--- src/rtl/stdp_pkg.sv ---
`default_nettype none
// ============================================================================
//  Module   : stdp_pkg
//  Purpose  : Shared defaults and FSM encoding for the STDP update scheduler.
//  Revision : 1.0  initial release
// ============================================================================
package stdp_pkg;

    localparam int N_SYN_DEF  = 4;
    localparam int ADDR_W_DEF = 2;
    localparam int W_W_DEF    = 8;
    localparam int WINDOW_DEF = 8;

    typedef enum logic [1:0] {
        ST_IDLE  = 2'd0,
        ST_READ  = 2'd1,
        ST_CALC  = 2'd2,
        ST_WRITE = 2'd3
    } state_e;

endpackage
`default_nettype wire

--- src/rtl/rr_arbiter.sv ---
`default_nettype none
// ============================================================================
//  Module   : rr_arbiter
//  Purpose  : Round-robin pick among pending synapses, starting after the
//             previous grant.
//  Revision : 1.0  initial release
// ============================================================================
module rr_arbiter
    import stdp_pkg::*;
#(
    parameter int N_SYN  = N_SYN_DEF,
    parameter int ADDR_W = ADDR_W_DEF
) (
    input  logic [N_SYN-1:0]  req,
    input  logic [ADDR_W-1:0] last_grant,
    output logic [ADDR_W-1:0] grant,
    output logic              valid
);

    logic [ADDR_W-1:0] w_idx;

    // Walk offsets from farthest to nearest so the nearest request wins;
    // offset N_SYN wraps onto last_grant itself and ranks lowest.
    always_comb begin
        grant = last_grant;
        valid = 1'b0;
        w_idx = '0;
        for (int off = N_SYN; off >= 1; off--) begin
            w_idx = last_grant + ADDR_W'(off);
            if (req[w_idx]) begin
                grant = w_idx;
                valid = 1'b1;
            end
        end
    end

endmodule
`default_nettype wire

--- src/rtl/stdp_sched.sv ---
`default_nettype none
// ============================================================================
//  Module   : stdp_sched
//  Purpose  : Tracks pre/post spike ages and serialises LTP/LTD weight
//             read-modify-write updates through a single weight port.
//  Revision : 1.0  initial release
// ============================================================================
module stdp_sched
    import stdp_pkg::*;
#(
    parameter int N_SYN    = N_SYN_DEF,
    parameter int ADDR_W   = ADDR_W_DEF,
    parameter int W_W      = W_W_DEF,
    parameter int LTP_STEP = 1,
    parameter int LTD_STEP = 1,
    parameter int WINDOW   = WINDOW_DEF
) (
    input  logic              clk,
    input  logic              reset,
    input  logic              en,
    input  logic [N_SYN-1:0]  pre_spike,
    input  logic              post_spike,
    input  logic [W_W-1:0]    wt_rdata,
    output logic [ADDR_W-1:0] syn_addr,
    output logic              wt_rd_en,
    output logic              wt_wr_en,
    output logic [W_W-1:0]    wt_wdata,
    output logic              busy
);

    localparam int                      AGE_W    = $clog2(WINDOW + 1);
    localparam logic [AGE_W-1:0]        C_WINDOW = AGE_W'(WINDOW);
    localparam int                      SUM_W    = W_W + 2;
    localparam logic signed [SUM_W-1:0] C_LTP    = SUM_W'(LTP_STEP);
    localparam logic signed [SUM_W-1:0] C_LTD    = SUM_W'(LTD_STEP);
    localparam logic signed [SUM_W-1:0] C_WMAX   = {2'b00, {W_W{1'b1}}};

    state_e                   r_state_q, w_state_d;
    logic [ADDR_W-1:0]        r_sel_q, w_sel_d;
    logic [ADDR_W-1:0]        r_last_q, w_last_d;
    logic [N_SYN-1:0]         r_ltp_q, w_ltp_d;
    logic [N_SYN-1:0]         r_ltd_q, w_ltd_d;
    logic                     r_cap_ltp_q, w_cap_ltp_d;
    logic                     r_cap_ltd_q, w_cap_ltd_d;
    logic [W_W-1:0]           r_wdata_q, w_wdata_d;
    logic [AGE_W-1:0]         r_pre_age_q [N_SYN];
    logic [AGE_W-1:0]         w_pre_age_d [N_SYN];
    logic [AGE_W-1:0]         r_post_age_q, w_post_age_d;

    logic [N_SYN-1:0]         w_ltp_set, w_ltd_set, w_ltp_clr, w_ltd_clr;
    logic [ADDR_W-1:0]        w_grant;
    logic                     w_grant_valid;
    logic signed [SUM_W-1:0]  w_sum;
    logic [W_W-1:0]           w_clamped;

    // Ages and pend set/clear; coincidences are decided on pre-update ages.
    always_comb begin
        w_post_age_d = r_post_age_q;
        if (en) begin
            if (post_spike)
                w_post_age_d = '0;
            else if (r_post_age_q < C_WINDOW)
                w_post_age_d = r_post_age_q + 1'b1;
        end
        for (int i = 0; i < N_SYN; i++) begin
            w_pre_age_d[i] = r_pre_age_q[i];
            if (en) begin
                if (pre_spike[i])
                    w_pre_age_d[i] = '0;
                else if (r_pre_age_q[i] < C_WINDOW)
                    w_pre_age_d[i] = r_pre_age_q[i] + 1'b1;
            end
            w_ltp_set[i] = en && post_spike && !pre_spike[i] && (r_pre_age_q[i] < C_WINDOW);
            w_ltd_set[i] = en && pre_spike[i] && !post_spike && (r_post_age_q < C_WINDOW);
            w_ltp_clr[i] = (r_state_q == ST_WRITE) && (r_sel_q == ADDR_W'(i)) && r_cap_ltp_q;
            w_ltd_clr[i] = (r_state_q == ST_WRITE) && (r_sel_q == ADDR_W'(i)) && r_cap_ltd_q;
        end
        w_ltp_d = (r_ltp_q & ~w_ltp_clr) | w_ltp_set;
        w_ltd_d = (r_ltd_q & ~w_ltd_clr) | w_ltd_set;
    end

    rr_arbiter #(
        .N_SYN  (N_SYN),
        .ADDR_W (ADDR_W)
    ) u_arb (
        .req        (r_ltp_q | r_ltd_q),
        .last_grant (r_last_q),
        .grant      (w_grant),
        .valid      (w_grant_valid)
    );

    always_comb begin
        w_sum = $signed({2'b00, wt_rdata});
        if (r_ltp_q[r_sel_q])
            w_sum = w_sum + C_LTP;
        if (r_ltd_q[r_sel_q])
            w_sum = w_sum - C_LTD;
        if (w_sum[SUM_W-1])
            w_clamped = '0;
        else if (w_sum > C_WMAX)
            w_clamped = '1;
        else
            w_clamped = w_sum[W_W-1:0];
    end

    always_comb begin
        w_state_d   = r_state_q;
        w_sel_d     = r_sel_q;
        w_last_d    = r_last_q;
        w_cap_ltp_d = r_cap_ltp_q;
        w_cap_ltd_d = r_cap_ltd_q;
        w_wdata_d   = r_wdata_q;
        wt_rd_en    = 1'b0;
        wt_wr_en    = 1'b0;
        case (r_state_q)
            ST_IDLE: begin
                if (w_grant_valid) begin
                    w_sel_d   = w_grant;
                    w_state_d = ST_READ;
                end
            end
            ST_READ: begin
                wt_rd_en  = 1'b1;
                w_state_d = ST_CALC;
            end
            ST_CALC: begin
                // Only the bits seen here are retired; later arrivals survive.
                w_cap_ltp_d = r_ltp_q[r_sel_q];
                w_cap_ltd_d = r_ltd_q[r_sel_q];
                w_wdata_d   = w_clamped;
                w_state_d   = ST_WRITE;
            end
            ST_WRITE: begin
                wt_wr_en  = 1'b1;
                w_last_d  = r_sel_q;
                w_state_d = ST_IDLE;
            end
            default: w_state_d = ST_IDLE;
        endcase
    end

    always_ff @(posedge clk) begin
        if (reset) begin
            r_state_q    <= ST_IDLE;
            r_sel_q      <= '0;
            r_last_q     <= ADDR_W'(N_SYN - 1);
            r_ltp_q      <= '0;
            r_ltd_q      <= '0;
            r_cap_ltp_q  <= 1'b0;
            r_cap_ltd_q  <= 1'b0;
            r_wdata_q    <= '0;
            r_post_age_q <= C_WINDOW;
            for (int i = 0; i < N_SYN; i++)
                r_pre_age_q[i] <= C_WINDOW;
        end else begin
            r_state_q    <= w_state_d;
            r_sel_q      <= w_sel_d;
            r_last_q     <= w_last_d;
            r_ltp_q      <= w_ltp_d;
            r_ltd_q      <= w_ltd_d;
            r_cap_ltp_q  <= w_cap_ltp_d;
            r_cap_ltd_q  <= w_cap_ltd_d;
            r_wdata_q    <= w_wdata_d;
            r_post_age_q <= w_post_age_d;
            for (int i = 0; i < N_SYN; i++)
                r_pre_age_q[i] <= w_pre_age_d[i];
        end
    end

    assign syn_addr = r_sel_q;
    assign wt_wdata = r_wdata_q;
    assign busy     = (r_state_q != ST_IDLE) || (|(r_ltp_q | r_ltd_q));

endmodule
`default_nettype wire

--- config.mk ---
export PLATFORM = ihp-sg13g2
export DESIGN_NAME = stdp_sched
export DESIGN_NICKNAME = d
export VERILOG_FILES = /design/src/rtl/stdp_pkg.sv /design/src/rtl/rr_arbiter.sv /design/src/rtl/stdp_sched.sv
export SDC_FILE = /design/constraint.sdc
export NUM_CORES = 1
export LEC_CHECK = 0
export BUFFER_PORTS_ARGS = -buffer_cell sg13g2_buf_2
export CAP_MARGIN = 20
export CORE_ASPECT_RATIO = 1.25
export CORE_UTILIZATION = 36
export DETAILED_ROUTE_END_ITERATION = 7
export SLEW_MARGIN = 20
export SYNTH_ARGS = -nofsm -noshare
export SYNTH_HDL_FRONTEND = slang
export SYNTH_HIERARCHICAL = 1
export SYNTH_SLANG_ARGS = --single-unit
--- constraint.sdc ---
create_clock -name clk -period 1.17 [get_ports clk]
set_clock_uncertainty 0.15 [all_clocks]
set_input_delay 0.1755 -clock clk [delete_from_list [all_inputs] [get_ports clk]]
set_output_delay 0.1755 -clock clk [all_outputs]
set_load 0.03 [all_outputs]
==> impl_metrics.ini, run 1 <==
[floorplan]
die_h_um = 166
initial_utilization = 0.369
design.die.area_mm2 = 0.0233
nWellTaps = 0
row_count = 34
core_mm2 = 0.0134
die_w_um = 140
ios = 29

[critical_path]
crit_chain = buf_2 -> buf_1 -> nor2b_2 -> mux4_1 -> buf_2 -> or3_2 -> a21oi_2 -> o21ai_1
cpLargestDelayFamily = buffers and inverters
slowest_delay_ns = 0.25
worstPathArrival_ns = 1.31
worst_path_max_delay_cell = mux4_1
crit_buf_inv = 3
worstPathRequired_ns = 1.13
cp-end-kind = register
cp_max_fo = 4
start_kind = register
crit_type = register to register
worst_path_most_repeated_cell = buf_2

[timing]
finalWorstSetupSlack_ns = -0.178
fin_crit_sh = 1.15
drv_fanout = 0
fmax_ghz = 0.742
hold_violations = 0
rsz0062_at_grt = yes
maxSlewHeadroom = 0.920
period_needed_ns = 1.35
setup_tns_ns = -1.61
hold_slack_ns = 0.0397
tightest_slew_ns = 0.201
slew_violations = 0
setup_viol = 12

[drt]
drt_wl_total_mm = 9.94
drtAntennaViolNets = 0
wl_metal3_mm = 3.79
drt-wirelength-per-cell_um = 20.2
drt_iter0_drc = 162
routedLengthmetal2_mm = 5.73
wl_metal4_um = 380
vias_per_cell = 5.65
drc = 0
drtPass1Iterations = 4
num_vias = 2774

[grt]
grt_pass1_wl_mm = 16.1
grt_use_total = 0.0591
grt_pass1_vias = 2756
grt_max_degree = 9
grt.overflow.total = 0
antenna_found_initial = 0

[status]
status = finished with violations
violations = negative setup slack

[cells_and_area]
final_nets = 502
final_area_mm2 = 0.00656
drive_above_1_share = 0.198
num_antenna_cells = 0
syn_to_final_growth_pct = 32.1
instances_no_fill = 491
fin_util = 0.487

[synth]
synth.top_cells.by_area = dfrbpq_1 43%, a21oi_1 5.8%, o21ai_1 4.9%, nand2_1 4.5%, nor2_1 4.4%
synth_cell_types = 34
syn_area_mm2 = 0.00496
synth_top_area_share = 0.434
synthCells = 328
ys_seq_area_frac = 0.434
syn_avg_cell_area_um2 = 15.1
ys_ff_latch = 44
ys_warn_count = 4
yosysTopAreaCell = dfrbpq_1

[placement]
dpl.cell_count = 450
hpwl_mm = 7.51
numPortBuffers = 28
gp_congestion = 0.474
dpl_cell_area_mm2 = 0.00591

[cts]
clockRootBuffer = buf_4
clk_pin_slew_ns = 0.05
cts_tree = done
cts_buffer_depth = 2
ctsHtreeMaxLevel = 3
cts_buffers = 9
clock_sinks = 44
clk_latency_ns = 0.23

[power]
p_leak_nw = 461
power.density_mw_per_mm2 = 508
peakVddDrop_v = 0.0122

[job]
drv_cap = 0

[hold_path]
holdCritPathClass = input port to register
[path summary, 6_finish.rpt]
kind,to,cells past startpoint,slack [ns],start
min,r_ltd_q[3]$_SDFF_PP0_,3,0.04,pre_spike[3]
min reg2reg,r_post_age_q[2]$_SDFFE_PP0P_,2,0.14,r_post_age_q[2]$_SDFFE_PP0P_
max,wt_wdata[0]$_SDFFE_PP0P_,8,-0.18,r_ltp_q[3]$_SDFF_PP0_
max reg2reg,wt_wdata[0]$_SDFFE_PP0P_,8,-0.18,r_ltp_q[3]$_SDFF_PP0_
[timing repair]
action | in CTS | in global routing
resized for setup | 28 | 27
endpoints found under the hold margin | 3 | 0
endpoints found under the setup margin | 15 | 15
hold buffers | 3 | 0
cloned | 0 | 0
setup buffers | 17 | 7
pin swaps | 18 | 11
[sequential cells by signal, summed over array words and instances, names as in the netlist]
name,cells
r_ltp_q,4
r_last_q,2
r_pre_age_q,16
r_state_q,2
r_cap_ltd_q,1
r_post_age_q,4
syn_addr,2
r_cap_ltp_q,1
r_ltd_q,4
wt_wdata,8
[cell usage after synthesis]
master / number
nor3_1: 9
buf_16: 1
nand4_1: 12
dfrbpq_1: 44
or3_1: 4
buf_2: 2
a221oi_1: 4
buf_1: 8
inv_1: 15
mux2_2: 1
nand3_1: 9
nand2_1: 31
nand2b_1: 19
a21o_1: 3
nor4_2: 1
nor2_1: 30
or3_2: 1
mux4_1: 5
or4_1: 1
and2_1: 8
nand3b_1: 6
and3_1: 5
buf_8: 1
nor2b_1: 15
nor4_1: 3
nand2b_2: 1
and4_1: 3
mux2_1: 2
tiehi: 1
o21ai_1: 27
xnor2_1: 1
a21oi_1: 32
or2_1: 10
a22oi_1: 13
[per-layer routing]
layer   vias up  GRT usage  part of all wire
Metal4        3          0             0.038
Metal3       58     0.0842              0.38
Metal2     1226      0.161              0.58
Metal5        -          0            0.0037
Metal1     1487          -                 -
[metrics by stage]
stage | worst slack (ns) | total power, mW
floorplan | -0.103 | 2.45
global placement | -0.128 | 2.59
detailed placement | -0.180 | 2.60
CTS | -0.165 | 3.32
global route | -0.239 | 3.49
finish | -0.178 | 3.33
[cell families (layout without fill, tap and decap cells)]
kind of cell,Yosys count,in the layout,share of synthesized area
AOI/OAI and AO/OA,79,79,0.156
xor gates and xnor gates,1,1,0.00292
buffers and inverters,27,147,0.0457
DFF,44,44,0.434
muxes,8,8,0.0497
other,1,44,0.00146
and+or+nand+nor,168,168,0.310
[cell usage in the layout (no fill, tap or decap), types with 4 or more instances in the layout]
| master | count |
|---|---|
| inv_1 | 18 |
| mux4_1 | 5 |
| nand3b_1 | 6 |
| buf_4 | 12 |
| dfrbpq_2 | 9 |
| nand4_1 | 12 |
| o21ai_1 | 27 |
| buf_8 | 11 |
| buf_2 | 44 |
| nor3_1 | 8 |
| nand3_1 | 9 |
| or3_1 | 4 |
| a21oi_1 | 29 |
| and3_1 | 5 |
| a221oi_1 | 4 |
| and2_1 | 8 |
| nand2_1 | 26 |
| tiehi | 44 |
| buf_1 | 58 |
| a22oi_1 | 13 |
| nor2_1 | 28 |
| dfrbpq_1 | 35 |
| nand2_2 | 5 |
| nor2b_1 | 12 |
| or2_1 | 10 |
| nand2b_1 | 19 |
[where the power goes]
part / total, mW / switching (mW) / internal, mW
combinational: 0.532 / 0.265 / 0.268
sequential: 2.12 / 0.0392 / 2.09
clock: 0.677 / 0.354 / 0.322
[final cells by class]
class | instances | area, um^2
timing repair buffer | 116 | 1150
clock inverter | 4 | 21.8
inverter | 15 | 83.5
multi-input combinational | 256 | 2660
fill | 812 | 6890
tie | 44 | 319
clock buffer | 12 | 152
sequential | 44 | 2170
[worst min-delay path, delay by kind of cell]
family | cells | cell delay, ns
buffers and inverters | 1 | 0.09
AO/OA/AOI/OAI | 1 | 0.09
AND/OR/NAND/NOR | 1 | 0.04
No activity file was read; power rests on OpenSTA's default activity.
==> run 2: changes to the inputs <==
Settings changed: CTS_CLUSTER_SIZE set to 6, HOLD_SLACK_MARGIN set to 0.08.
==> run 2 against run 1 <==
Against the previous run:
- the flow still finishes with violations (negative setup slack)
- hold slack improved by 0.062 ns
- setup slack better by 0.00092 ns
- non-clock buffer count up 6
- global-route usage about the same
- routed wire length grew 1.2%
- cell count is 1.2% higher
- clock power up 0.6%
- clock-buffer cell count unchanged
- maximum frequency about the same
- critical path depth is the same
- critical endpoint unchanged
- largest cell class unchanged
==> impl_metrics.ini, run 2 (synthesized netlist as in run 1, its figures left out) <==
[status]
status = finished with violations
violations = negative setup slack

[placement]
gp_congestion = 0.474
dpl.cell_count = 450
numPortBuffers = 28
hpwl_mm = 7.51

[power]
p_leak_nw = 457
p_total_mw = 3.35
peakVddDrop_v = 0.0122
power.density_mw_per_mm2 = 504

[cells_and_area]
regMostFlops = r_pre_age_q
num_antenna_cells = 0
layout_common_cells = 58 x buf_1, 44 x buf_2, 44 x tiehi
drive_above_1_share = 0.195
syn_to_final_growth_pct = 34.0
mostFrequentLayoutCell = buf_1
final_nets = 508
instances_no_fill = 497
fin_util = 0.495
largest_reg_flops = 16

[timing]
tightest_slew_ns = 0.201
slew_violations = 0
finalWorstSetupSlack_ns = -0.177
hold_violations = 0
period_needed_ns = 1.35
setup_viol = 12
drv_fanout = 0
setup_tns_ns = -1.60
fin_crit_sh = 1.15
fmax_ghz = 0.742
hold_slack_ns = 0.102
maxSlewHeadroom = 0.920
rsz0062_at_grt = yes

[grt]
grt.overflow.total = 0
grt_pass1_vias = 2778
grt_use_total = 0.0595
grt_max_degree = 9
antenna_found_initial = 0
grt_pass1_wl_mm = 16.2

[drt]
vias_per_cell = 5.65
wl_metal4_um = 284
drtPass1Iterations = 4
routedLengthmetal2_mm = 5.90
drc = 0
drt_iter0_drc = 170
num_vias = 2809
wl_metal3_mm = 3.86
drt-wirelength-per-cell_um = 20.2
drtAntennaViolNets = 0
drt_wl_total_mm = 10.1

[job]
drv_cap = 0

[floorplan]
design.die.area_mm2 = 0.0233
row_count = 34
initial_utilization = 0.369
die_w_um = 140
nWellTaps = 0
ios = 29
core_mm2 = 0.0134
die_h_um = 166

[critical_path]
worstPathArrival_ns = 1.32
cp_max_fo = 4
crit_type = register to register
cp-end-kind = register
worstPathRequired_ns = 1.14
start_kind = register

[hold_path]
holdCritPathClass = input port to register

[cts]
clock_sinks = 44
cts_buffer_depth = 2
clk_latency_ns = 0.24
cts_buffers = 9
clockRootBuffer = buf_4
clk_pin_slew_ns = 0.05
ctsHtreeMaxLevel = 3
cts_tree = done
run 2: cell types whose count changed in the layout (fill, tap and decap cells not counted), sizes merged:
cell | previous run | this run
dlygate4sd3 | 3 | 9
run 2: metal layers:
metal | vias to the layer above | GRT usage | share of wire
Metal5 | - | 0 | 0.000099
Metal4 | 2 | 0 | 0.028
Metal3 | 57 | 0.0844 | 0.38
Metal2 | 1249 | 0.162 | 0.59
Metal1 | 1501 | - | -
run 2: final cells by class:
type	instances	area, um^2
Timing Repair Buffer	122	1250
Inverter	15	83.5
Sequential cell	44	2170
Clock buffer	12	152
Fill cell	804	6790
Multi-Input combinational cell	256	2660
Tie cell	44	319
Clock inverter	4	21.8
run 2: path summary, 6_finish.rpt:
| check | start | endpoint | slack, ns | cells past startpoint |
|---|---|---|---|---|
| max | r_ltp_q[3]$_SDFF_PP0_ | wt_wdata[0]$_SDFFE_PP0P_ | -0.18 | 8 |
| min | post_spike | r_post_age_q[0]$_SDFFE_PP0P_ | 0.10 | 5 |
| max reg2reg | r_ltp_q[3]$_SDFF_PP0_ | wt_wdata[0]$_SDFFE_PP0P_ | -0.18 | 8 |
| min reg2reg | r_post_age_q[2]$_SDFFE_PP0P_ | r_post_age_q[2]$_SDFFE_PP0P_ | 0.14 | 2 |
run 2: power by group:
part	internal (mW)	switching (mW)
clock	0.322	0.359
sequential	2.09	0.0394
combinational	0.278	0.267
run 2: what timing repair did:
action,in CTS,in global routing
pin swaps,18,11
hold endpoints to repair,14,1
setup endpoints to repair,15,15
hold buffers,8,1
gates resized for setup,28,27
setup buffers,17,7
cloned,0,0
run 2: critical path, cell delays in order (launching register included):
cell and delay, ns:
dfrbpq_2 0.20, buf_2 0.08, buf_1 0.08, nor2b_2 0.04, mux4_1 0.25, buf_2 0.12
or3_2 0.18, a21oi_2 0.07, o21ai_1 0.07
run 2: metrics by stage:
stage | setup slack (ns) | area [um^2]
2_1_floorplan | -0.103 | 5290
3_3_place_gp | -0.128 | 5910
3_5_place_dp | -0.180 | 5910
4_1_cts | -0.165 | 6460
5_1_grt | -0.239 | 6650
6_report | -0.177 | 6650
==> run 3: changes to the inputs <==
Settings changed: BUFFER_PORTS_ARGS -buffer_cell sg13g2_buf_2 to -buffer_cell sg13g2_buf_4, CORE_UTILIZATION 36 to 35.
==> run 3 against run 2 <==
Against the previous run:
- the run still ends with negative setup slack unresolved
- clock power shrank 6.8%
- total power fell by 1.6%
- die area up 2.2%
- flip-flop and latch count stayed put
- hold slack improved by 0.0025 ns
- largest power group unchanged
==> impl_metrics.ini, run 3 (synthesized netlist as in run 1, its figures left out) <==
[critical_path]
crit_chain = nor2b_2 -> mux4_1 -> buf_8 -> a21o_1 -> nand4_1 -> o21ai_1
r2r-start = r_ltp_q[1]$_SDFF_PP0_
worst_path_max_delay_cell = dfrbpq_2
worstPathRequired_ns = 1.12
worstPathArrival_ns = 1.31
timing.rr.end = wt_wdata[6]$_SDFFE_PP0P_
slowest_delay_ns = 0.22
cp_max_fo = 5
crit_type = register to register
cpLargestDelayFamily = simple AND/OR/NAND/NOR gates
crit_buf_inv = 1
start_kind = register
worstRegToRegCells = 6
cp-end-kind = register
r2r_setup_slack_ns = -0.19

[cells_and_area]
regMostFlops = r_pre_age_q
largest_reg_flops = 16
layout_common_cells = 44 x tiehi, 43 x buf_1, 37 x buf_4
drive_above_1_share = 0.206
final_nets = 495
final_area_mm2 = 0.00659
num_antenna_cells = 0
syn_to_final_growth_pct = 32.8
mostFrequentLayoutCell = tiehi

[grt]
grt_pass1_wl_mm = 15.5
grt.overflow.total = 0
grt_max_degree = 9
grt_use_total = 0.0557
grt_pass1_vias = 2677
antenna_found_initial = 0

[timing]
slew_violations = 0
hold_violations = 0
rsz0062_at_grt = yes
finalWorstSetupSlack_ns = -0.186
tightest_slew_ns = 0.211
maxSlewHeadroom = 0.916
period_needed_ns = 1.36
fin_crit_sh = 1.16
fmax_ghz = 0.738
drv_fanout = 0
setup_viol = 12

[drt]
drt_wl_total_mm = 9.83
num_vias = 2771
drt_iter0_drc = 204
drtPass1Iterations = 4
drc = 0
drt-wirelength-per-cell_um = 20.4
vias_per_cell = 5.76
drtAntennaViolNets = 0

[cts]
cts_buffer_depth = 2
ctsHtreeMaxLevel = 3
clock_sinks = 44
cts_tree = done
clk_latency_ns = 0.23
clockRootBuffer = buf_4
cts_buffers = 9
clk_pin_slew_ns = 0.05

[hold_path]
min_to = wt_wdata[7]$_SDFFE_PP0P_
min_path_cells = 4
hp-start = wt_rdata[5]
holdCritPathClass = input port to register

[power]
peakVddDrop_v = 0.00604
p_leak_nw = 465
power.density_mw_per_mm2 = 500

[status]
status = finished with violations
violations = negative setup slack

[floorplan]
row_count = 34
die_h_um = 168
die_w_um = 142
design.die.area_mm2 = 0.0238
core_mm2 = 0.0136
initial_utilization = 0.364
nWellTaps = 0
ios = 29

[placement]
dpl_cell_area_mm2 = 0.00602
gp_congestion = 0.452
hpwl_mm = 7.61
pre_cts_ws_ns = -0.214
numPortBuffers = 28

[job]
drv_cap = 0
## run 3: changes by cell type in the layout (fill, tap and decap cells not counted), moves of 2 or more
cell and delta:
nor2_1 -2, dfrbpq_1 -3, buf_8 -4, nand2b_1 -2, nand2b_2 +2, buf_4 +25
buf_2 -21, nand2_2 -4, dfrbpq_2 +3, nor2_2 +2, nand2_1 +4, buf_1 -15
## run 3: worst reg2reg max path: stages, from the launching register on
cell and delay (ns):
dfrbpq_2 0.22, nor2b_2 0.12, mux4_1 0.21, buf_8 0.10, a21o_1 0.09, nand4_1 0.21, o21ai_1 0.13
## run 3: metal layers
layer / global-route usage / wire length, um / part of all wire
Metal2: 0.151 / 5400 / 0.55
Metal3: 0.0778 / 3850 / 0.39
Metal4: 0.00210 / 572 / 0.058
Metal5: 0 / 7 / 0.00071
## run 3: through the flow
| stage | utilization | TNS [ns] | power (mW) | hold slack [ns] | instances |
|---|---|---|---|---|---|
| global placement | 0.441 | -0.542 | 2.62 | 0.131 | 446 |
| global route | 0.484 | -2.00 | 3.44 | 0.0992 | 481 |
| detailed placement | 0.441 | -0.936 | 2.63 | 0.130 | 446 |
| finish | 0.484 | -1.25 | 3.30 | 0.104 | 481 |
| CTS | 0.471 | -1.04 | 3.30 | 0.0873 | 475 |
| floorplan | - | -0.445 | 2.45 | 0.115 | 371 |
## run 3: timing repair
item / 4_1_cts / 5_1_grt
hold endpoints to repair: 28 / 0
pin swaps: 6 / 10
hold buffers: 8 / 0
gates resized for setup: 19 / 29
setup buffers: 8 / 7
setup endpoints to repair: 15 / 28
## run 3: cell type report
class                           count  area (um^2)
Multi-Input combinational cell    256         2640
Sequential cell                    44         2180
Clock buffer                        9          131
Tie cell                           44          319
Inverter                           15         85.3
Timing Repair Buffer              109         1220
Fill cell                         861         7040
Clock inverter                      4         21.8
## run 3: worst max-delay path by stage
stage	start	to	slack, ns	cells past startpoint
global placement	r_ltp_q[3]$_SDFF_PP0_	wt_wdata[6]$_SDFFE_PP0P_	-0.15	6
global route	r_ltp_q[3]$_SDFF_PP0_	busy	-0.23	6
finish	r_ltp_q[1]$_SDFF_PP0_	wt_wdata[6]$_SDFFE_PP0P_	-0.19	6
detailed placement	r_ltp_q[3]$_SDFF_PP0_	wt_wdata[6]$_SDFFE_PP0P_	-0.21	6
floorplan	syn_addr[0]$_SDFFE_PP0P_	wt_wdata[1]$_SDFFE_PP0P_	-0.10	5
CTS	r_ltd_q[3]$_SDFF_PP0_	busy	-0.16	6
## run 3: where the power goes
group	switching, mW	internal (mW)
combinational	0.254	0.280
sequential	0.0408	2.09
clock	0.342	0.293
total	0.637	2.66
